<file path="src/rtl/div_pkg.sv">
// Shared types and helpers for the sequential signed divider.
package div_pkg;

  typedef enum logic [1:0] {
    IDLE = 2'd0,
    CALC = 2'd1,
    FIX  = 2'd2,
    DONE = 2'd3
  } state_t;

  // Sign cases, indexed by {sign of dividend, sign of divisor}
  localparam logic [1:0] SGN_PP = 2'b00;
  localparam logic [1:0] SGN_PN = 2'b01;
  localparam logic [1:0] SGN_NP = 2'b10;
  localparam logic [1:0] SGN_NN = 2'b11;

  // Width of a down-counter that must hold n-1
  function automatic int unsigned cnt_w(input int unsigned n);
    return (n < 2) ? 1 : $clog2(n);
  endfunction

endpackage

</file>
<file path="src/rtl/div_sign_fix.sv">
// Euclidean sign correction of the unsigned quotient/remainder pair.
module div_sign_fix
  import div_pkg::*;
#(
  parameter int unsigned DVD_W = 8,
  parameter int unsigned DVS_W = 4
) (
  input  logic [DVD_W-1:0] uq,
  input  logic [DVS_W-1:0] ur,
  input  logic             sgn_dvd,
  input  logic             sgn_dvs,
  input  logic [DVS_W:0]   dvs_abs,
  output logic [DVD_W-1:0] q,
  output logic [DVS_W-1:0] r
);

  logic [DVD_W-1:0] uq_inc;
  logic [DVS_W-1:0] r_wrap;

  assign uq_inc = uq + DVD_W'(1);
  assign r_wrap = DVS_W'(dvs_abs - {1'b0, ur});

  always_comb begin
    q = uq;
    r = ur;
    // A zero divisor keeps the raw restoring result (all-ones quotient)
    if (dvs_abs == '0) begin
      q = uq;
      r = ur;
    end else if (ur == '0) begin
      q = (sgn_dvd ^ sgn_dvs) ? -uq : uq;
      r = '0;
    end else begin
      case ({sgn_dvd, sgn_dvs})
        SGN_PP: begin q = uq;      r = ur;     end
        SGN_PN: begin q = -uq;     r = ur;     end
        SGN_NP: begin q = -uq_inc; r = r_wrap; end
        SGN_NN: begin q = uq_inc;  r = r_wrap; end
        default: ;
      endcase
    end
  end

endmodule

</file>
<file path="src/rtl/seq_signed_divider.sv">
// Multi-cycle restoring signed divider with Euclidean results.
// Optional divide-by-zero detection when DIV_ZERO_DET_EN is defined.
module seq_signed_divider
  import div_pkg::*;
#(
  parameter int unsigned DVD_W = 8,
  parameter int unsigned DVS_W = 4
) (
  input  logic             clk,
  input  logic             rst_n,
  input  logic             start,
  input  logic [DVD_W-1:0] dividend,
  input  logic [DVS_W-1:0] divisor,
  output logic             busy,
  output logic             done,
  output logic [DVD_W-1:0] quotient,
  output logic [DVS_W-1:0] remainder
`ifdef DIV_ZERO_DET_EN
  ,
  output logic             div_zero
`endif
);

  localparam int unsigned CNT_W = cnt_w(DVD_W);

  state_t           state;
  logic [CNT_W-1:0] cnt;
  logic             sgn_dvd;
  logic             sgn_dvs;
  logic [DVD_W:0]   dvd_mag;
  logic [DVS_W:0]   dvs_abs;
  logic [DVS_W:0]   part;
  logic [DVD_W-1:0] uq;

  logic [DVD_W:0]   dvd_ext_c;
  logic [DVD_W:0]   dvd_abs_c;
  logic [DVS_W:0]   dvs_ext_c;
  logic [DVS_W:0]   dvs_abs_c;
  logic [DVS_W:0]   part_sh_c;
  logic             ge_c;
  logic [DVS_W-1:0] ur_c;
  logic [DVD_W-1:0] q_c;
  logic [DVS_W-1:0] r_c;

  // Magnitudes are one bit wider so the most negative operand is exact
  assign dvd_ext_c = {dividend[DVD_W-1], dividend};
  assign dvd_abs_c = dividend[DVD_W-1] ? -dvd_ext_c : dvd_ext_c;
  assign dvs_ext_c = {divisor[DVS_W-1], divisor};
  assign dvs_abs_c = divisor[DVS_W-1] ? -dvs_ext_c : dvs_ext_c;

  assign part_sh_c = (DVS_W+1)'({part, dvd_mag[DVD_W-1]});
  assign ge_c      = (part_sh_c >= dvs_abs);
  assign ur_c      = DVS_W'(part);

  div_sign_fix #(
    .DVD_W(DVD_W),
    .DVS_W(DVS_W)
  ) u_fix (
    .uq     (uq),
    .ur     (ur_c),
    .sgn_dvd(sgn_dvd),
    .sgn_dvs(sgn_dvs),
    .dvs_abs(dvs_abs),
    .q      (q_c),
    .r      (r_c)
  );

  always_ff @(posedge clk or negedge rst_n) begin
    if (!rst_n) begin
      state     <= IDLE;
      cnt       <= '0;
      sgn_dvd   <= 1'b0;
      sgn_dvs   <= 1'b0;
      dvd_mag   <= '0;
      dvs_abs   <= '0;
      part      <= '0;
      uq        <= '0;
      busy      <= 1'b0;
      done      <= 1'b0;
      quotient  <= '0;
      remainder <= '0;
`ifdef DIV_ZERO_DET_EN
      div_zero  <= 1'b0;
`endif
    end else begin
      done <= 1'b0;
      case (state)
        IDLE: begin
          if (start) begin
            sgn_dvd <= dividend[DVD_W-1];
            sgn_dvs <= divisor[DVS_W-1];
            dvd_mag <= dvd_abs_c;
            dvs_abs <= dvs_abs_c;
            part    <= '0;
            uq      <= '0;
            cnt     <= CNT_W'(DVD_W - 1);
`ifdef DIV_ZERO_DET_EN
            if (divisor == '0) begin
              state     <= DONE;
              done      <= 1'b1;
              quotient  <= '0;
              remainder <= '0;
              div_zero  <= 1'b1;
            end else begin
              state <= CALC;
              busy  <= 1'b1;
            end
`else
            state <= CALC;
            busy  <= 1'b1;
`endif
          end
        end
        CALC: begin
          // One restoring step: shift in next dividend bit, subtract if it fits
          part    <= ge_c ? (part_sh_c - dvs_abs) : part_sh_c;
          uq      <= {uq[DVD_W-2:0], ge_c};
          dvd_mag <= dvd_mag << 1;
          cnt     <= cnt - CNT_W'(1);
          if (cnt == '0) state <= FIX;
        end
        FIX: begin
          quotient  <= q_c;
          remainder <= r_c;
          done      <= 1'b1;
          busy      <= 1'b0;
`ifdef DIV_ZERO_DET_EN
          div_zero  <= 1'b0;
`endif
          state     <= DONE;
        end
        DONE: begin
          state <= IDLE;
        end
        default: state <= IDLE;
      endcase
    end
  end

endmodule

</file>
<file path="config.mk">
export PLATFORM = asap7
export DESIGN_NAME = seq_signed_divider
export DESIGN_NICKNAME = d
export VERILOG_FILES = /design/src/rtl/div_pkg.sv /design/src/rtl/div_sign_fix.sv /design/src/rtl/seq_signed_divider.sv
export SDC_FILE = /design/constraint.sdc
export NUM_CORES = 1
export LEC_CHECK = 0
export BUFFER_PORTS_ARGS = -buffer_cell BUFx4_ASAP7_75t_R
export CELL_PAD_IN_SITES_DETAIL_PLACEMENT = 1
export CELL_PAD_IN_SITES_GLOBAL_PLACEMENT = 1
export CORE_MARGIN = 1.5
export CORE_UTILIZATION = 44
export CORNER = WC
export CTS_BUF_LIST = BUFx4_ASAP7_75t_R BUFx8_ASAP7_75t_R BUFx16f_ASAP7_75t_R
export CTS_CLUSTER_DIAMETER = 15
export DETAILED_ROUTE_END_ITERATION = 7
export PLACE_DENSITY_LB_ADDON = 0.25
export SYNTH_ARGS = -nofsm -noshare
export SYNTH_HDL_FRONTEND = slang
export SYNTH_SLANG_ARGS = --single-unit
</file>
<file path="constraint.sdc">
# times in ps, capacitances in fF
create_clock -name clk -period 440 [get_ports clk]
set_clock_uncertainty 10 [all_clocks]
set_input_delay 88 -clock clk [delete_from_list [all_inputs] [get_ports clk]]
set_output_delay 88 -clock clk [all_outputs]
set_load 2 [all_outputs]
</file>
==> flow_summary.ini, run 1 <==
[outcome]
status = finished, violations left
violations = setup timing

[cts]
cts_sinks = 45
cts_max_level = 2
cts.clk_slew.worst_paths_ps = 39
cts_root_buf = BUFx4
numCtsBuffers = 5
cts_tree = done
clk_latency_ps = 83
clockBufferDepth = 2

[setup_path]
critPathSlowestCell = DFFASRHQNx1
r2r_setup_slack_ps = -44
r2r_end = part[0]
rr_startpoint = part[0]
crit_path_cell_trace = BUFx3, FAx1, INVx1, FAx1, INVx1, MAJx2, AO21x1, XNOR2x2, OAI22x1
r2r_cells = 9
cp_num_buf_inv = 3
cpPeakStageDelay_ps = 109
required_ps = 484
worst-endpoint-arrival_ps = 528
cp-end-kind = flip-flop
path_delay_family = adder cells
critPathMaxFanout = 4
critPathKind = flip-flop to flip-flop
worstSetupStartpointType = flip-flop

[power]
power.total_mw = 0.647
clkPwrFrac_pct = 7.6
switchingPower_mw = 0.266
power_frac_seq_pct = 28.2
power_frac_comb_pct = 64.2
power-per-cell-area_nw_per_um2 = 12300
leakage_nw = 505
max-vdd-ir-drop_mv = 3.56
internal-power_mw = 0.380
swShare_pct = 41.1

[timing]
final-setup-viol-count = 6
period_share_pct = 110
slew_viol_final = 0
rsz0062_at_grt = true
hold_viol_final = 0
clock.fmax_mhz = 2070
worst-slew-pin-transition_ps = 170
relSlewSlack_pct = 46.9
min_period_ps = 484
finalWorstSetupSlack_ps = -43.8
setup_tns_ps = -163

[yosys]
ys_top_cells_by_area = DFFASRHQNx1, AO21x1, OA21x2
ys.flop_type = DFFASRHQNx1
ys_seq_elements = 45
synth_compound_area_share_pct = 27.2
synth.cell_area_um2 = 43.8
synthSimpleGateAreaFrac_pct = 16.5
synth_largest_type_area_fraction_pct = 38.9
synthAdderAreaFrac_pct = 2.16
syn-instance-count = 317
seq_area_frac_synth_pct = 38.9
synthArstFlopShare_pct = 100
synth_area_leader_cell = DFFASRHQNx1
synth_xor_area_share_pct = 5.93
ys_warn_count = 1
avgSynthCellArea_um2 = 0.138
synth_comb_area_leader = compound AO/OA/AOI/OAI gates
synthDistinctLibCells = 39
ys_top_cells_by_count = DFFASRHQNx1, INVx1, AO21x1

[cells_and_area]
area_growth_pct = 20.2
fin_nets = 435
drive_gt1_share_pct = 35.5
antenna_cells = 0

[floorplanning]
dieArea_um2 = 168
core_area_um2 = 96.6
die_w_um = 13.0
rows = 36
start_util_pct = 45.3
die_y_um = 13.0
ios = 29

[global_route]
grt_pass1_wl_um = 1500
grt_pass1_vias = 3170
grt_max_degree = 46
globalRouteTotalUtil_pct = 6.78
gr-total-overflow = 0

[route]
drt_iter0_drc = 51
dr.max_layer_used = M5
wl_m2_um = 354
drc = 0
finalWirelength_um = 900
avgViaCountPerCell = 6.46
antenna_left = 0
wl_m4_um = 50
vias = 3161
wl_per_cell_um = 1.84
first_pass_iters = 4
wl_m3_um = 476

[run]
drv_cap = 0

[place]
io_buffers = 28
dpl_worst_slack_ps = -34.3
dpl.hpwl_um = 704
gp_congestion = 0.563

[worst_hold_path]
hold_class = primary input to asynchronous set/reset pin
layer usage:
layer / GRT usage, % / vias to the layer above
M2: 14.6 / 1802
M3: 15.1 / 114
M6: 0 / 0
M4: 1.52 / 19
M1: - / 1226
M5: 1.52 / 0
M7: 0 / -
per-stage QoR:
stage / hold WS (ps) / std cells / instance area [µm²] / util, %
finish: 18.7 / 489 / 52.7 / 54.5
global route: 18.9 / 489 / 52.7 / 54.5
CTS: 22.7 / 488 / 52.6 / 54.5
detailed placement: 72.6 / 479 / 51.8 / 53.6
global placement: 72.5 / 479 / 51.8 / 53.6
floorplan: 49.8 / 361 / 45.7 / -
sequential cells by signal (all words and copies together) (netlist names):
signal / flops
state: 2
sgn_dvd: 1
uq: 8
quotient: 8
dvs_abs: 4
cnt: 3
dvd_mag: 8
sgn_dvs: 1
remainder: 4
busy: 1
done: 1
part: 4
area by class of cell:
cell class                 instances  area (µm²)
fill                             699        43.9
clock buffer                       5       0.510
clock inverter                     3       0.204
sequential                        45        17.1
timing repair buffer              71        6.14
tap                               72        2.10
inverter                          45        1.97
multi-input combinational        203        22.7
tie                               45        1.97
worst reg2reg max path: stages (launching register included):
cell,delay (ps)
DFFASRHQNx1,109
BUFx3,44
FAx1,35
INVx1,28
FAx1,48
INVx1,28
MAJx2,53
AO21x1,35
XNOR2x2,43
OAI22x1,23
cells by family after synthesis:
logic type                 after synthesis
buffers and inverters                   68
other                                    1
AOI/OAI and AO/OA                      102
xor gates and xnor gates                16
adders and majority gates                5
DFF                                     45
and+or+nand+nor                         80
timing repair:
action                                  CTS  global route
hold buffers                              0             0
pin swaps                                 5             5
setup buffers                             1             1
gates resized for setup                   1             0
endpoints found under the setup margin    5             6
power groups by stage:
stage	logic (mW)	clock network (mW)	registers, mW
floorplan	0.336	0	0.179
global placement	0.408	0	0.185
detailed placement	0.413	0	0.186
CTS	0.415	0.0509	0.183
global route	0.437	0.0533	0.186
finish	0.415	0.0494	0.182
how the worst max path moves through the flow:
stage                from  endpoint  slack, ps  cells after the start
6_report          part[0]   part[0]        -44                      9
5_1_grt           part[0]   part[0]        -59                      9
4_1_cts           part[0]   part[0]        -35                      9
3_5_place_dp      part[0]   part[0]        -34                      9
3_3_place_gp      part[0]   part[0]        -25                      9
2_1_floorplan  dvs_abs[0]   part[0]        -48                     10
cell usage in the layout (no fill, tap or decap), types with 7 or more instances in the layout:
| cell | instances |
|---|---|
| XNOR2x2 | 12 |
| INVx1 | 45 |
| AO21x1 | 27 |
| OA211x2 | 7 |
| OA21x2 | 21 |
| NOR2x1 | 12 |
| BUFx4 | 33 |
| AOI21x1 | 9 |
| DFFASRHQNx1 | 45 |
| OR3x1 | 16 |
| OAI21x1 | 11 |
| NAND2x1 | 9 |
| TIEHIx1 | 45 |
| BUFx2 | 37 |
| AND2x2 | 13 |
| AND3x1 | 11 |
| OAI22x1 | 14 |
(Power assumes the default switching activity.)
==> run 2: changes to the inputs <==
CORE_UTILIZATION = 49   (was 44)
clock period = 550 ps   (was 440 ps; I/O delays follow)
==> flow_summary.ini, run 2 (synthesis gave the netlist of run 1 again) <==
[floorplanning]
rows = 34
start_util_pct = 50.8
ios = 29
die_w_um = 12.5
die_y_um = 12.5
core_area_um2 = 86.3
dieArea_um2 = 155

[route]
avgViaCountPerCell = 6.74
antenna_left = 0
first_pass_iters = 4
drc = 0
finalWirelength_um = 850
drt_iter0_drc = 81
wl_m2_um = 325
wl_per_cell_um = 1.84
wl_m3_um = 436
wl_m4_um = 71
vias = 3105

[cts]
cts_sinks = 45
cts.clk_slew.worst_paths_ps = 41
ctsResizeCount = 0
cts_root_buf = BUFx4
cts_max_level = 2
ctsHoldBuffers = 0
cts_tree = done
clockBufferDepth = 2
numCtsBuffers = 5
clk_latency_ps = 84
cts_setup_buffers = 0

[power]
clkPwrFrac_pct = 8.8
leakage_nw = 472
power_frac_comb_pct = 60.6
switchingPower_mw = 0.207
internal-power_mw = 0.293
power_frac_seq_pct = 30.5
max-vdd-ir-drop_mv = 2.62
power-per-cell-area_nw_per_um2 = 9860
swShare_pct = 41.4

[setup_path]
critPathMaxFanout = 4
cp_num_buf_inv = 2
worstSetupStartpointType = flip-flop
path_delay_family = flip-flops
setup.worst_path.start = part[0]
cp-end-kind = flip-flop
critPathKind = flip-flop to flip-flop
critPathSlowestCell = DFFASRHQNx1
crit_path_cell_trace = INVx1, NAND2x1, FAx1, INVx1, FAx1, XOR2x2, OR3x1, XNOR2x2, OAI22x1
rr_startpoint = part[0]
worst-endpoint-arrival_ps = 546
required_ps = 591
cpPeakStageDelay_ps = 129

[global_route]
grt_pass1_wl_um = 1410
globalRouteTotalUtil_pct = 6.96
grt_max_degree = 46
gr-total-overflow = 0
grt_pass1_vias = 2977

[place]
io_buffers = 28
place_area_um2 = 49.9
dpl.hpwl_um = 653
gp_congestion = 0.549

[cells_and_area]
drive_gt1_share_pct = 31.6
top_regs = dvd_mag (8), quotient (8), uq (8)
antenna_cells = 0
area_growth_pct = 15.9
stdcell_area_um2 = 50.8
fin_nets = 411
multi_input_area_um2 = 22.7
ff_latch_area_um2 = 17.1
nFillCells = 651
final_cell_mix = INVx1, DFFASRHQNx1, TIEHIx1

[worst_hold_path]
hold_class = primary input to asynchronous set/reset pin

[timing]
final-setup-viol-count = 0
rsz0062_at_grt = false
setup_tns_ps = 0
period_share_pct = 91.8
clock.fmax_mhz = 1980
hold_viol_final = 0
slew_viol_final = 0
worst-slew-pin-transition_ps = 166
min_period_ps = 505
relSlewSlack_pct = 48.2

[run]
drv_cap = 0

[outcome]
status = finished, final reports clean
==> run 2: path summary, 6_finish.rpt <==
path                                end  slack (ps)  depth (start not counted)
setup / recovery           remainder[3]          45                          9
hold / removal              quotient[7]          41                          1
setup reg to reg           remainder[3]          45                          9
hold reg to reg            remainder[2]          72                          1
max in group asynchronous       part[2]         438                          1
min in group clk               state[0]          54                          3
==> run 2: per-stage QoR <==
step	power [mW]	util, %	hold slack [ps]	instances	setup slack [ps]
after floorplan	0.412	-	69.0	361	62.0
after global placement	0.453	57.9	72.1	453	59.0
after detailed placement	0.459	57.9	73.2	453	51.2
after CTS	0.503	58.9	44.3	461	44.5
after global routing	0.523	58.9	44.2	461	28.2
final	0.501	58.9	41.4	461	44.9
==> run 2: worst register-to-register path, stage by stage, from the launching register on <==
cell and delay [ps]:
DFFASRHQNx1 129, INVx1 48, NAND2x1 26, FAx1 33
INVx1 31, FAx1 39, XOR2x2 49, OR3x1 46
XNOR2x2 43, OAI22x1 21
==> run 2: metal layers <==
layer / up-vias / share of wire [%] / track usage (%)
M7: - / 0 / 0
M6: 0 / 0 / 0
M5: 0 / 2.0 / 1.70
M4: 16 / 8.4 / 1.86
M3: 137 / 51 / 14.5
M2: 1773 / 38 / 15.7
M1: 1179 / - / -
==> run 2: cell type report <==
type,instances,share of cell area [%]
tap,68,3.90
timing repair buffer,47,8.35
clock inverter,2,0.316
inverter,45,3.88
tie,45,3.88
sequential,45,33.6
clock buffer,6,1.35
multi-input combinational,203,44.7
==> run 2: power by group through the flow <==
stage,clock (mW),sequential [mW],combinational [mW]
global placement,0,0.154,0.299
CTS,0.0449,0.153,0.305
global route,0.0475,0.156,0.320
detailed placement,0,0.155,0.304
floorplan,0,0.143,0.269
finish,0.0441,0.153,0.304
==> run 3: changes to the inputs <==
ABC_AREA = 1   (was unset)
CORE_UTILIZATION = 48   (was 49)
SKIP_CTS_REPAIR_TIMING = 1   (was unset)
==> flow_summary.ini, run 3 <==
[outcome]
status = finished, final reports clean

[place]
gp_congestion = 0.539
io_buffers = 28
dpl_worst_slack_ps = 54.4
dpl.hpwl_um = 737

[floorplanning]
ios = 29
die_w_um = 12.9
rows = 36
core_area_um2 = 96.1
dieArea_um2 = 166
start_util_pct = 49.0
die_y_um = 12.9

[cts]
clk_latency_ps = 83
cts.clk_slew.worst_paths_ps = 40
cts_max_level = 2
numCtsBuffers = 5
cts_tree = done
cts_sinks = 45
clockBufferDepth = 2
cts_root_buf = BUFx4

[route]
wl_per_cell_um = 1.87
drc = 0
antenna_left = 0
drt_iter0_drc = 105
finalWirelength_um = 925
vias = 3271
avgViaCountPerCell = 6.61
first_pass_iters = 3

[timing]
setup_tns_ps = 0
hold_slack_ps = 43.7
finalWorstSetupSlack_ps = 45.4
min_period_ps = 505
relSlewSlack_pct = 39.3
final-setup-viol-count = 0
worst-slew-pin-transition_ps = 194
period_share_pct = 91.7
rsz0062_at_grt = false
hold_viol_final = 0
clock.fmax_mhz = 1980
slew_viol_final = 0

[setup_path]
critPathSlowestCell = DFFASRHQNx1
worstSetupStartpointType = flip-flop
cpPeakStageDelay_ps = 92
crit_path_cell_trace = INVx1, NOR2x1, FAx1, INVx1, FAx1, NAND2x1, NAND2x1, INVx1, NAND2x1, AO32x1
cp_num_buf_inv = 3
required_ps = 596
critPathMaxFanout = 5
critPathKind = flip-flop to flip-flop
path_delay_family = simple AND/OR/NAND/NOR gates
cp-end-kind = flip-flop
worst-endpoint-arrival_ps = 551

[yosys]
synth_largest_type_area_fraction_pct = 36.3
synthArstFlopShare_pct = 100
seq_area_frac_synth_pct = 36.3
ys_warn_count = 1
avgSynthCellArea_um2 = 0.131
synth_area_leader_cell = DFFASRHQNx1
synthDistinctLibCells = 37
syn-instance-count = 359
yosysMostFrequentCell = INVx1
ys_seq_elements = 45
ys_top_cells_by_area = DFFASRHQNx1, AO21x1, OAI21x1
ys_top_cells_by_count = INVx1, DFFASRHQNx1, AO21x1
ys.flop_type = DFFASRHQNx1
synth.cell_area_um2 = 47.0

[cells_and_area]
antenna_cells = 0
nFillCells = 738
final_common_cell = INVx1
final_cell_mix = INVx1, DFFASRHQNx1, TIEHIx1
top_regs = dvd_mag (8), quotient (8), uq (8)
ff_latch_area_um2 = 17.1
multi_input_area_um2 = 24.7
fin_nets = 441
area_growth_pct = 12.9
drive_gt1_share_pct = 21.5
fin_util_pct = 55.3

[power]
power-per-cell-area_nw_per_um2 = 11000
max-vdd-ir-drop_mv = 3.02
swShare_pct = 47.3
power_frac_comb_pct = 65.0
power_frac_seq_pct = 27.3
switchingPower_mw = 0.276
leakage_nw = 463
internal-power_mw = 0.307
clkPwrFrac_pct = 7.8

[global_route]
grt_pass1_vias = 3215
grt_max_degree = 46
gr-total-overflow = 0
globalRouteTotalUtil_pct = 7.16
grt_pass1_wl_um = 1570

[worst_hold_path]
hold_class = primary input to asynchronous set/reset pin

[run]
drv_cap = 0
-- run 3: cell count changes after synthesis, sizes merged, moves of 10 or more --
cell	change
OAI21	+13
AO32	+13
AO21	+10
OA21	-10
NOR2	+19
NAND2	+23
INV	+14
OR3	-10
AOI21	+11
-- run 3: per-layer routing --
metal / track usage [%] / up-vias / routed length [µm]
M5: 1.45 / 0 / 18
M3: 15.8 / 124 / 493
M1: - / 1252 / -
M4: 1.51 / 21 / 55
M2: 15.8 / 1874 / 358
M7: 0 / - / 0
M6: 0 / 0 / 0
-- run 3: cells by family (layout without fill, tap and decap cells) --
logic type	after synthesis	in the layout	synth area share, %
other cells	1	45	0.0930
buf+inv	85	105	11.1
fa+ha+maj	4	4	1.74
flops	45	45	36.3
simple gates	93	93	19.1
xor+xnor	9	9	3.07
compound gates	122	122	28.7
-- run 3: area by class of cell --
cell class	count	area share (%)
Multi-Input combinational cell	228	46.5
Clock inverter	1	0.137
Tap cell	72	3.96
Tie cell	45	3.71
Timing Repair Buffer	38	6.76
Clock buffer	7	1.48
Inverter	59	5.27
Sequential cell	45	32.1
-- run 3: worst paths after layout --
kind,startpoint,endpoint,slack [ps],depth (start not counted)
worst max-delay path,dvd_mag[7],part[1],45,10
worst min-delay path,rst_n,quotient[2],44,1
worst max register to register,dvd_mag[7],part[1],45,10
worst min register to register,remainder[0],remainder[0],71,1
max in group asynchronous,rst_n,dvd_mag[1],438,1
min in group clk,dividend[6],dvd_mag[6],57,3
-- run 3: metrics by stage --
step | power (mW) | instances | cell area [µm²]
3_3_place_gp | 0.536 | 487 | 52.2
5_1_grt | 0.612 | 495 | 53.1
4_1_cts | 0.587 | 495 | 53.1
6_report | 0.583 | 495 | 53.1
2_1_floorplan | 0.501 | 403 | 48.9
3_5_place_dp | 0.542 | 487 | 52.2
-- run 3: power groups by stage --
stage          logic [mW]  registers, mW  clock network [mW]
2_1_floorplan       0.346          0.155                   0
3_3_place_gp        0.375          0.161                   0
3_5_place_dp        0.381          0.162                   0
4_1_cts             0.382          0.159              0.0459
5_1_grt             0.401          0.162              0.0484
6_report            0.379          0.159              0.0452
